`src/rtl/trigger_decoder.sv`:
```
// trigger_decoder: missing-tooth crank wheel decoder. Measures tooth periods,
// finds the gap (a period more than 1.5x the previous one), and numbers the
// teeth from the first tooth after the gap. Loses sync on a misplaced gap,
// a missing gap, or a stalled wheel.
module trigger_decoder #(
  parameter int timer_length  = 24,
  parameter int TEETH_TOTAL   = 60,
  parameter int TEETH_MISSING = 2
) (
  input  logic                    clk,
  input  logic                    reset_n,
  input  logic                    crank_in,
  output logic [7:0]              tooth_num,
  output logic                    tooth_edge,
  output logic                    synced,
  output logic                    sync_error,
  output logic [timer_length-1:0] tooth_period
);

  localparam logic [7:0]              LAST_TOOTH = 8'(TEETH_TOTAL - TEETH_MISSING - 1);
  localparam logic [timer_length-1:0] CNT_MAX    = {timer_length{1'b1}};
  localparam logic [timer_length-1:0] CNT_ONE    = {{(timer_length-1){1'b0}}, 1'b1};

  typedef enum logic [1:0] {
    LOST   = 2'd0,
    FIRST  = 2'd1,
    HUNT   = 2'd2,
    SYNCED = 2'd3
  } state_t;

  state_t                  state_reg, state_next;
  logic                    sync1_reg, sync2_reg, hist_reg;
  logic [timer_length-1:0] cnt_reg, cnt_next;
  logic [timer_length-1:0] prev_reg, prev_next;
  logic [7:0]              num_reg, num_next;
  logic                    edge_reg, edge_next;
  logic                    err_reg, err_next;
  logic                    rise, stall, gap;
  logic [timer_length:0]   gap_limit;

  // Bring crank_in into the clock domain and keep one history flop for edge detection.
  always_ff @(posedge clk or negedge reset_n) begin
    if (!reset_n) begin
      sync1_reg <= 1'b0;
      sync2_reg <= 1'b0;
      hist_reg  <= 1'b0;
    end else begin
      sync1_reg <= crank_in;
      sync2_reg <= sync1_reg;
      hist_reg  <= sync2_reg;
    end
  end

  assign rise  = sync2_reg & ~hist_reg;
  assign stall = (cnt_reg == CNT_MAX);

  // Gap threshold is 1.5x the previous period, one bit wider so it cannot wrap.
  assign gap_limit = {1'b0, prev_reg} + {2'b00, prev_reg[timer_length-1:1]};
  assign gap       = ({1'b0, cnt_reg} > gap_limit);

  // Period counter: restart at 1 on each tooth, otherwise count and stick at full scale.
  always_comb begin
    cnt_next = cnt_reg;
    if (rise) begin
      cnt_next = CNT_ONE;
    end else if (!stall) begin
      cnt_next = cnt_reg + CNT_ONE;
    end
  end

  // Sync state machine; a tooth edge wins over a simultaneous stall timeout.
  always_comb begin
    state_next = state_reg;
    prev_next  = prev_reg;
    num_next   = num_reg;
    edge_next  = 1'b0;
    err_next   = 1'b0;
    if (rise) begin
      if (!gap) begin
        prev_next = cnt_reg;
      end
      case (state_reg)
        LOST: begin
          state_next = FIRST;
        end
        FIRST: begin
          prev_next  = cnt_reg;
          state_next = HUNT;
        end
        HUNT: begin
          if (gap) begin
            num_next   = 8'd0;
            edge_next  = 1'b1;
            state_next = SYNCED;
          end
        end
        SYNCED: begin
          if (num_reg == LAST_TOOTH) begin
            if (gap) begin
              num_next  = 8'd0;
              edge_next = 1'b1;
            end else begin
              state_next = LOST;
              err_next   = 1'b1;
            end
          end else begin
            if (gap) begin
              state_next = LOST;
              err_next   = 1'b1;
            end else begin
              num_next  = num_reg + 8'd1;
              edge_next = 1'b1;
            end
          end
        end
        default: begin
          state_next = LOST;
        end
      endcase
    end else if (stall) begin
      state_next = LOST;
      prev_next  = '0;
      err_next   = (state_reg == SYNCED);
    end
  end

  // State, period history and registered outputs.
  always_ff @(posedge clk or negedge reset_n) begin
    if (!reset_n) begin
      state_reg <= LOST;
      cnt_reg   <= '0;
      prev_reg  <= '0;
      num_reg   <= 8'd0;
      edge_reg  <= 1'b0;
      err_reg   <= 1'b0;
    end else begin
      state_reg <= state_next;
      cnt_reg   <= cnt_next;
      prev_reg  <= prev_next;
      num_reg   <= num_next;
      edge_reg  <= edge_next;
      err_reg   <= err_next;
    end
  end

  assign tooth_num    = num_reg;
  assign tooth_edge   = edge_reg;
  assign sync_error   = err_reg;
  assign synced       = (state_reg == SYNCED);
  assign tooth_period = prev_reg;

endmodule

```
`config.mk`:
```
export PLATFORM = ihp-sg13g2
export DESIGN_NAME = trigger_decoder
export DESIGN_NICKNAME = d
export VERILOG_FILES = /design/src/rtl/trigger_decoder.sv
export SDC_FILE = /design/constraint.sdc
export NUM_CORES = 1
export LEC_CHECK = 0
export ABC_CLOCK_PERIOD_IN_PS = 3800
export BUFFER_PORTS_ARGS = -buffer_cell sg13g2_buf_2
export CELL_PAD_IN_SITES_DETAIL_PLACEMENT = 0
export CELL_PAD_IN_SITES_GLOBAL_PLACEMENT = 1
export CORE_ASPECT_RATIO = 1.75
export CORE_UTILIZATION = 41
export CTS_BUF_LIST = sg13g2_buf_4 sg13g2_buf_8
export CTS_CLUSTER_DIAMETER = 50
export DETAILED_ROUTE_END_ITERATION = 8
export HOLD_SLACK_MARGIN = 0.05
export PLACE_DENSITY_LB_ADDON = 0.1
export SLEW_MARGIN = 0
export SYNTH_ARGS = -nofsm -noshare
export SYNTH_HDL_FRONTEND = slang
export SYNTH_SLANG_ARGS = --single-unit
```
`constraint.sdc`:
```
create_clock -name clk -period 3.8 [get_ports clk]
set_clock_uncertainty 0.15 [all_clocks]
set_input_delay 0.95 -clock clk [delete_from_list [all_inputs] [get_ports clk]]
set_output_delay 0.95 -clock clk [all_outputs]
set_load 0.005 [all_outputs]
```
==> impl_metrics.yaml, run 1 <==
floorplan:
  die_h_um: 241
  die_width_um: 153
  core_area_mm2: 0.0240
  tap_cells: 0
  io_pins: 38
  initial_utilization_pct: 41.6
  std_cell_rows: 54
  die_area_mm2: 0.0369
placed_design:
  gp_congestion: 0.484
  io_buffers: 37
  dp_cells: 784
  hpwlAfterDp_um: 18600
  post-place-ws_ps: 165
worst_setup_path:
  criticalPathCategory: "register to register"
  crit_fanout: 8
  worstPathRequired_ps: 3760
  endpoint_kind: "register"
  worst_setup_path_start_kind: "register"
  cp.arrival_ps: 3370
logic_synthesis:
  synth.avg_cell_area_um2: 13.3
  synth_top_area_share_pct: 30.9
  synth-main-ff-cell: "dfrbpq_1"
  syn_inst: 753
  synth_area_leaders: "dfrbpq_1 31%, a21oi_1 6.1%, o21ai_1 5.4%, a21o_1 5.3%, xnor2_1 5.2%"
  syn_nets: 756
  synthTopCellsByCount: "67 x a21oi_1, 63 x dfrbpq_1, 59 x o21ai_1, 58 x nor2_1, 57 x buf_1"
  yosysTopAreaCell: "dfrbpq_1"
  synth_area_mm2: 0.00999
  yosysUniqueCellTypes: 31
  synth_most_common_cell: "a21oi_1"
  synth_seq_cells: 63
  yosys_warnings: 1
  ys_seq_area_share_pct: 30.9
finish:
  fin_cells: 809
  fillCellCount: 1563
  drive_gt1_share_pct: 7.29
  final_nets: 813
  utilization_pct: 43.9
  num_antenna_cells: 0
  synthToLayoutAreaGrowth_pct: 5.56
route:
  first_iter_violations: 502
  ant_nets: 0
  wirelength_um: 23200
  wl_per_cell_um: 28.6
  vias_per_cell: 6.96
  vias: 5634
  drc: 0
  firstDrtPassIters: 5
cts:
  root_buffer: "buf_8"
  clk_pin_slew_ps: 30
  numCtsBuffers: 17
  insertion_delay_ps: 230
  clkSinkCount: 63
  cts_tree: "done"
  ctsHtreeMaxLevel: 4
  cts_buffer_depth: 2
status:
  status: "finished, violations left"
  violations: "max-fanout violations"
timing:
  drv_fanout: 1
  fmax_mhz: 293
  setup_viol: 0
  fin_ws_ps: 385
  max_slew.worst_pin.slew_ps: 445
  rsz0062_at_grt: "false"
  hold_viol_final: 0
  period_needed_ps: 3420
  fin_tns_setup_ps: 0
  slew_violations: 0
  relSlewSlack_pct: 82.3
  period_share_pct: 89.9
worst_hold_path:
  holdCritPathClass: "register to register"
power:
  ir_drop_v: 0.00403
  power_density_mw_per_mm2: 216
  leakagePower_nw: 872
global_routing:
  antenna_found_initial: 0
  gr-total-overflow: 0
  grt_pass1_vias: 5414
  grt_max_degree: 17
  grt_use_total_pct: 8.66
  grt_pass1_wl_um: 36300
flow_run:
  drv_cap: 0
==> worst max-delay path: stages (launching register included) <==
cell and delay (ps):
dfrbpq_1 240, buf_1 160, o21ai_1 110, and2_1 150
a22oi_1 90, buf_2 110, o21ai_1 210, buf_1 220
buf_1 160, or3_1 110, nand3_1 140, a22oi_1 140
nand4_1 160, a221oi_1 130, a221oi_1 120, o21ai_1 200
o21ai_1 140, o21ai_1 200, buf_1 210, a21o_1 140
==> routing by layer <==
layer | part of all wire [%] | vias up | routed length, um | GRT usage [%]
Metal5 | 0.060 | - | 14 | 0
Metal1 | - | 2787 | - | -
Metal4 | 6.3 | 2 | 1450 | 0.483
Metal3 | 36 | 199 | 8270 | 10.4
Metal2 | 58 | 2646 | 13400 | 25.7
==> what timing repair did <==
action,CTS,global route
setup buffers,0,6
endpoints found under the hold margin,1,0
hold buffers,1,0
setup endpoints to repair,0,23
resized for setup,0,1
==> report_power, final <==
part           switching, mW  total, mW  internal, mW
sequential            0.0399       1.02         0.985
combinational          0.452      0.742         0.290
clock                  0.187      0.513         0.325
total                  0.679       2.28          1.60
==> area by class of cell <==
cell class              count  area (um^2)  area share (%)
clock buffers              17          401            3.80
flip-flops and latches     63         3090            29.3
inverters                  38          207            1.96
clock inverters             1         5.44          0.0516
repair buffers            116          925            8.78
multi-input cells         574         5920            56.1
==> per-stage QoR <==
stage | hold slack (ps) | power, mW | instance area, um^2
6_report | 65.0 | 2.28 | 10500
5_1_grt | 77.8 | 2.41 | 10500
4_1_cts | 68.1 | 2.26 | 10500
3_5_place_dp | 34.2 | 1.74 | 10100
3_3_place_gp | 34.1 | 1.73 | 10100
2_1_floorplan | 33.6 | 1.59 | 9990
==> logic make-up after synthesis <==
kind of cell | share of synthesized area (%)
muxes | 2.36
DFF | 30.9
buffers and inverters | 9.85
xor gates and xnor gates | 7.27
and+or+nand+nor | 28.6
AOI/OAI and AO/OA | 21.0
==> path summary, 6_finish.rpt <==
path,from,end,slack (ps),depth (start not counted)
hold / removal,sync2_reg,hist_reg,60,0
hold reg to reg,sync2_reg,hist_reg,60,0
setup / recovery,tooth_period[5],tooth_period[17],380,19
max in group asynchronous,reset_n,tooth_period[10],1840,4
setup reg to reg,tooth_period[5],tooth_period[17],380,19
min in group asynchronous,reset_n,sync1_reg,830,1
==> cell usage in the layout, fill, tap and decap left out, types with 19 or more instances in the layout <==
| master | Yosys | routed |
|---|---|---|
| a21o_1 | 42 | 42 |
| a21oi_1 | 67 | 67 |
| a22oi_1 | 23 | 23 |
| and2_1 | 19 | 19 |
| and3_1 | 28 | 28 |
| buf_1 | 57 | 74 |
| buf_2 | 9 | 41 |
| dfrbpq_1 | 63 | 63 |
| inv_1 | 38 | 39 |
| nand2_1 | 49 | 49 |
| nand3_1 | 36 | 36 |
| nor2_1 | 58 | 58 |
| nor3_1 | 23 | 23 |
| o21ai_1 | 59 | 59 |
| xnor2_1 | 36 | 36 |
Power figures use the tool's default switching activity.
==> inputs of run 2 (changes only) <==
--- a/config.mk
+++ b/config.mk
@@ -5,7 +5,6 @@
 export SDC_FILE = /design/constraint.sdc
 export NUM_CORES = 1
 export LEC_CHECK = 0
-export ABC_CLOCK_PERIOD_IN_PS = 3800
 export BUFFER_PORTS_ARGS = -buffer_cell sg13g2_buf_2
 export CELL_PAD_IN_SITES_DETAIL_PLACEMENT = 0
 export CELL_PAD_IN_SITES_GLOBAL_PLACEMENT = 1
==> constraint.sdc (replaced) <==
create_clock -name clk -period 3.9 [get_ports clk]
set_clock_uncertainty 0.15 [all_clocks]
set_input_delay 0.975 -clock clk [delete_from_list [all_inputs] [get_ports clk]]
set_output_delay 0.975 -clock clk [all_outputs]
set_load 0.005 [all_outputs]
==> run 2 against run 1 <==
The run still ends with max-fanout violations unresolved. Cell count is 0.25% higher. Sequential power hardly changed. Sequential share of layout area hardly changed. Via count is 0.59% lower. Sequential cell count stayed put. Design area is 0.10% higher. Critical path depth is 1 higher. Global-route usage is 0.13 points lower. Setup slack better by 7.9 ps. Non-clock buffer count is 2 higher. Maximum frequency is 2.6% lower. Count of clock-buffer cells in the layout stayed put.
==> impl_metrics.yaml, run 2 (synthesis results as in run 1) <==
route:
  wl_per_cell_um: 28.0
  vias_per_cell: 6.91
  drc: 0
  dr_wl_metal3_um: 8440
  wl_metal2_um: 13000
  firstDrtPassIters: 5
  dr_wl_metal4_um: 1280
  vias: 5601
  first_iter_violations: 428
  ant_nets: 0
  wirelength_um: 22700
finish:
  final_nets: 815
  synthToLayoutAreaGrowth_pct: 5.67
  num_antenna_cells: 0
  utilization_pct: 44.0
  drive_gt1_share_pct: 7.03
  final_common_cell: "buf_1"
  final_cell_mix: "78 x buf_1, 67 x a21oi_1, 63 x dfrbpq_1"
timing:
  slew_violations: 0
  relSlewSlack_pct: 84.5
  period_share_pct: 89.9
  max_slew.worst_pin.slew_ps: 390
  hold_viol_final: 0
  period_needed_ps: 3510
  fmax_mhz: 285
  fin_tns_setup_ps: 0
  setup_viol: 0
  drv_fanout: 1
  rsz0062_at_grt: "false"
floorplan:
  tap_cells: 0
  die_area_mm2: 0.0369
  std_cell_rows: 54
  initial_utilization_pct: 41.6
  io_pins: 38
  core_area_mm2: 0.0240
  die_width_um: 153
  die_h_um: 241
worst_setup_path:
  reg2reg_slack_ps: 390
  cp.arrival_ps: 3450
  crit_fanout: 8
  worst_setup_path_start_kind: "register"
  cp_cell_sequence: "buf_1, a21o_1, a22oi_1, nand2_1, o21ai_1, buf_1, buf_1, nand2_1, a21o_1, nand4_1, and4_1, o21ai_1, a221oi_1, o21ai_1, buf_1, buf_1, buf_1, nor2_1, a22oi_1, o21ai_1"
  criticalPathCategory: "register to register"
  cpMaxStageDelayCell: "a22oi_1"
  worstPathRequired_ps: 3840
  endpoint_kind: "register"
  crit_buf_inv: 6
  slowest_delay_ps: 260
  path_delay_family: "compound AO/OA/AOI/OAI gates"
  cp_common_cell: "buf_1"
global_routing:
  gr-total-overflow: 0
  antenna_found_initial: 0
  grt_max_degree: 17
  grt_use_total_pct: 8.52
  grt_pass1_vias: 5280
  grt_pass1_wl_um: 35800
cts:
  clkSinkCount: 63
  cts_buffer_depth: 2
  insertion_delay_ps: 230
  clk_pin_slew_ps: 30
  root_buffer: "buf_8"
  ctsHtreeMaxLevel: 4
  cts_tree: "done"
  numCtsBuffers: 17
placed_design:
  hpwlAfterDp_um: 18300
  gp_congestion: 0.490
  io_buffers: 37
flow_run:
  drv_cap: 0
power:
  power_density_mw_per_mm2: 208
  leakagePower_nw: 881
  ir_drop_v: 0.00464
  total_power_mw: 2.20
status:
  violations: "max-fanout violations"
  status: "finished, violations left"
worst_hold_path:
  holdCritPathClass: "register to register"
-- run 2: worst paths after layout --
kind	from	end	depth (start not counted)
max in group asynchronous	reset_n	cnt_reg[1]	4
worst min register to register	sync2_reg	hist_reg	0
worst max register to register	tooth_period[5]	tooth_num[3]	20
worst max-delay path	tooth_period[5]	tooth_num[3]	20
min in group asynchronous	reset_n	sync1_reg	1
worst min-delay path	sync2_reg	hist_reg	0
-- run 2: area by class of cell --
cell class / instances / area (um^2)
clock buffers: 17 / 401
inverters: 38 / 207
clock inverters: 1 / 5.44
flip-flops and latches: 63 / 3090
fillers: 1527 / 13500
repair buffers: 118 / 936
multi-input cells: 574 / 5920
-- run 2: metal layers --
metal	GRT usage [%]	share of wire, %
Metal5	0	0
Metal4	0.396	5.6
Metal3	10.5	37
Metal2	25.1	57
-- run 2: timing repair --
action                     4_1_cts  5_1_grt
hold endpoints to repair         1        0
setup endpoints to repair        0        9
setup buffers                    0        4
hold buffers                     1        0
resized for setup                0        0
-- run 2: per-stage QoR --
| stage | instances | setup slack, ps | hold WS, ps | cell area [um^2] |
|---|---|---|---|---|
| floorplan | 753 | 1180 | 33.6 | 9990 |
| global placement | 788 | 465 | 34.0 | 10100 |
| detailed placement | 788 | 364 | 34.5 | 10100 |
| CTS | 807 | 349 | 68.9 | 10500 |
| global route | 811 | 61.8 | 77.0 | 10600 |
| finish | 811 | 393 | 66.5 | 10600 |
-- run 2: where the power goes --
group	internal [mW]	switching [mW]
sequential	0.960	0.0433
combinational	0.265	0.428
clock	0.317	0.185
total	1.54	0.656
==> inputs of run 3 (changes only) <==
--- a/config.mk
+++ b/config.mk
@@ -13,6 +13,7 @@
 export CTS_BUF_LIST = sg13g2_buf_4 sg13g2_buf_8
 export CTS_CLUSTER_DIAMETER = 50
 export DETAILED_ROUTE_END_ITERATION = 8
+export GPL_ROUTABILITY_DRIVEN = 0
 export HOLD_SLACK_MARGIN = 0.05
 export PLACE_DENSITY_LB_ADDON = 0.1
 export SLEW_MARGIN = 0
==> constraint.sdc (replaced) <==
create_clock -name clk -period 4 [get_ports clk]
set_clock_uncertainty 0.15 [all_clocks]
set_input_delay 1 -clock clk [delete_from_list [all_inputs] [get_ports clk]]
set_output_delay 1 -clock clk [all_outputs]
set_load 0.005 [all_outputs]
==> run 3 against run 2 <==
The run still ends with max-fanout violations unresolved. Die area unchanged. Register-to-register slack about the same. Routed wire length increased by 1.4%. Non-clock buffer count decreased by 5. Utilization decreased by 0.14 points. Count of clock-buffer cells in the layout unchanged. Global-route usage increased by 0.089 points. Sequential share of layout area increased by 0.096 points. Design area decreased by 0.33%. Sequential power about the same.
==> impl_metrics.yaml, run 3 (synthesis results as in run 1) <==
status:
  status: "finished, violations left"
  violations: "max-fanout violations"
global_routing:
  grt_max_degree: 17
  grt_use_total_pct: 8.61
  grt_pass1_vias: 5322
  grt_pass1_wl_um: 36200
  antenna_found_initial: 0
  gr-total-overflow: 0
floorplan:
  tap_cells: 0
  die_width_um: 153
  initial_utilization_pct: 41.6
  die_h_um: 241
  core_area_mm2: 0.0240
  die_area_mm2: 0.0369
  io_pins: 38
  std_cell_rows: 54
worst_setup_path:
  endpoint_kind: "register"
  cp.arrival_ps: 3550
  reg2reg_from: "tooth_period[5]"
  worst_setup_path_start_kind: "register"
  worstPathRequired_ps: 3950
  criticalPathCategory: "register to register"
  startpoint: "tooth_period[5]"
  crit_fanout: 8
route:
  firstDrtPassIters: 4
  vias_per_cell: 6.92
  wl_per_cell_um: 28.5
  ant_nets: 0
  drc: 0
  wirelength_um: 23000
  first_iter_violations: 408
  vias: 5575
finish:
  final_nets: 810
  drive_gt1_share_pct: 7.20
  fillCellCount: 1572
  synthToLayoutAreaGrowth_pct: 5.32
  final_common_cell: "buf_1"
  num_antenna_cells: 0
  final_cell_mix: "72 x buf_1, 67 x a21oi_1, 63 x dfrbpq_1"
timing:
  slew_violations: 0
  setup_viol: 0
  hold_viol_final: 0
  holdWs_ps: 67.6
  fin_tns_setup_ps: 0
  rsz0062_at_grt: "false"
  period_share_pct: 89.9
  drv_fanout: 1
  period_needed_ps: 3600
  max_slew.worst_pin.slew_ps: 363
  relSlewSlack_pct: 85.5
  fmax_mhz: 278
power:
  power_frac_comb_pct: 31.5
  p_seq_share_pct: 45.8
  leakagePower_nw: 873
  p_sw_share_pct: 29.3
  power_density_mw_per_mm2: 203
  clkPwrFrac_pct: 22.7
  ir_drop_v: 0.00691
  p_switching_uw: 627
  power.internal_mw: 1.51
worst_hold_path:
  worstHoldStart: "sync2_reg"
  holdCritPathClass: "register to register"
cts:
  numCtsBuffers: 17
  clkSinkCount: 63
  cts-resized-gates: 0
  root_buffer: "buf_8"
  cts_buffer_depth: 2
  cts_tree: "done"
  ctsHtreeMaxLevel: 4
  clk_pin_slew_ps: 30
  insertion_delay_ps: 220
placed_design:
  io_buffers: 37
  hpwlAfterDp_um: 18600
flow_run:
  drv_cap: 0
==> run 3: layer usage <==
layer	up-vias	wire length [um]	track usage, %	part of all wire [%]
Metal2	2597	13200	24.6	57
Metal4	0	1320	0.904	5.8
Metal5	-	0	0	0
Metal3	189	8470	10.8	37
Metal1	2789	-	-	-
==> run 3: critical path, stage by stage (launching register included) <==
cell and delay (ps):
dfrbpq_1 270, buf_1 180, a22oi_1 90, nand2b_1 160, a22oi_1 220, o21ai_1 260
o21ai_1 290, nand3_1 240, a22oi_1 150, nand4_1 170, a221oi_1 150, a221oi_1 130
o21ai_1 170, buf_1 170, buf_1 160, buf_1 200, nor2_1 120, a22oi_1 120
o21ai_1 70
==> run 3: stage by stage <==
stage / power [mW] / std cells / setup slack [ps] / instance area [um^2] / util (%)
6_report: 2.14 / 806 / 404 / 10500 / 43.8
5_1_grt: 2.26 / 806 / 1.19 / 10500 / 43.8
4_1_cts: 2.14 / 804 / 354 / 10500 / 43.8
3_5_place_dp: 1.65 / 785 / 383 / 10100 / 42.0
3_3_place_gp: 1.64 / 785 / 444 / 10100 / 42.0
2_1_floorplan: 1.52 / 753 / 1280 / 9990 / -
==> run 3: final timing paths <==
| path | endpoint | slack [ps] | depth (start not counted) |
|---|---|---|---|
| min in group asynchronous | sync_error | 880 | 1 |
| worst max register to register | tooth_num[4] | 400 | 18 |
| worst min register to register | hist_reg | 70 | 0 |
| worst min-delay path | hist_reg | 70 | 0 |
| max in group asynchronous | cnt_reg[20] | 2040 | 4 |
| worst max-delay path | tooth_num[4] | 400 | 18 |
==> run 3: final cells by class <==
class / count / area [um^2] / share of cell area (%)
Clock buffer: 17 / 401 / 3.81
Clock inverter: 1 / 5.44 / 0.0517
Inverter: 38 / 207 / 1.97
Multi-Input combinational cell: 574 / 5920 / 56.3
Sequential cell: 63 / 3090 / 29.3
Timing Repair Buffer: 113 / 902 / 8.57
==> run 3: repair_timing <==
| action | in CTS | in global routing |
|---|---|---|
| setup buffers | 0 | 2 |
| hold buffers | 1 | 0 |
| hold endpoints to repair | 1 | 0 |
| setup endpoints to repair | 0 | 18 |
==> run 3: power groups by stage <==
stage / clock network (mW) / logic, mW / registers, mW
6_report: 0.485 / 0.673 / 0.980
2_1_floorplan: 0 / 0.547 / 0.968
3_3_place_gp: 0 / 0.654 / 0.987
3_5_place_dp: 0 / 0.666 / 0.987
4_1_cts: 0.493 / 0.670 / 0.980
5_1_grt: 0.522 / 0.754 / 0.986
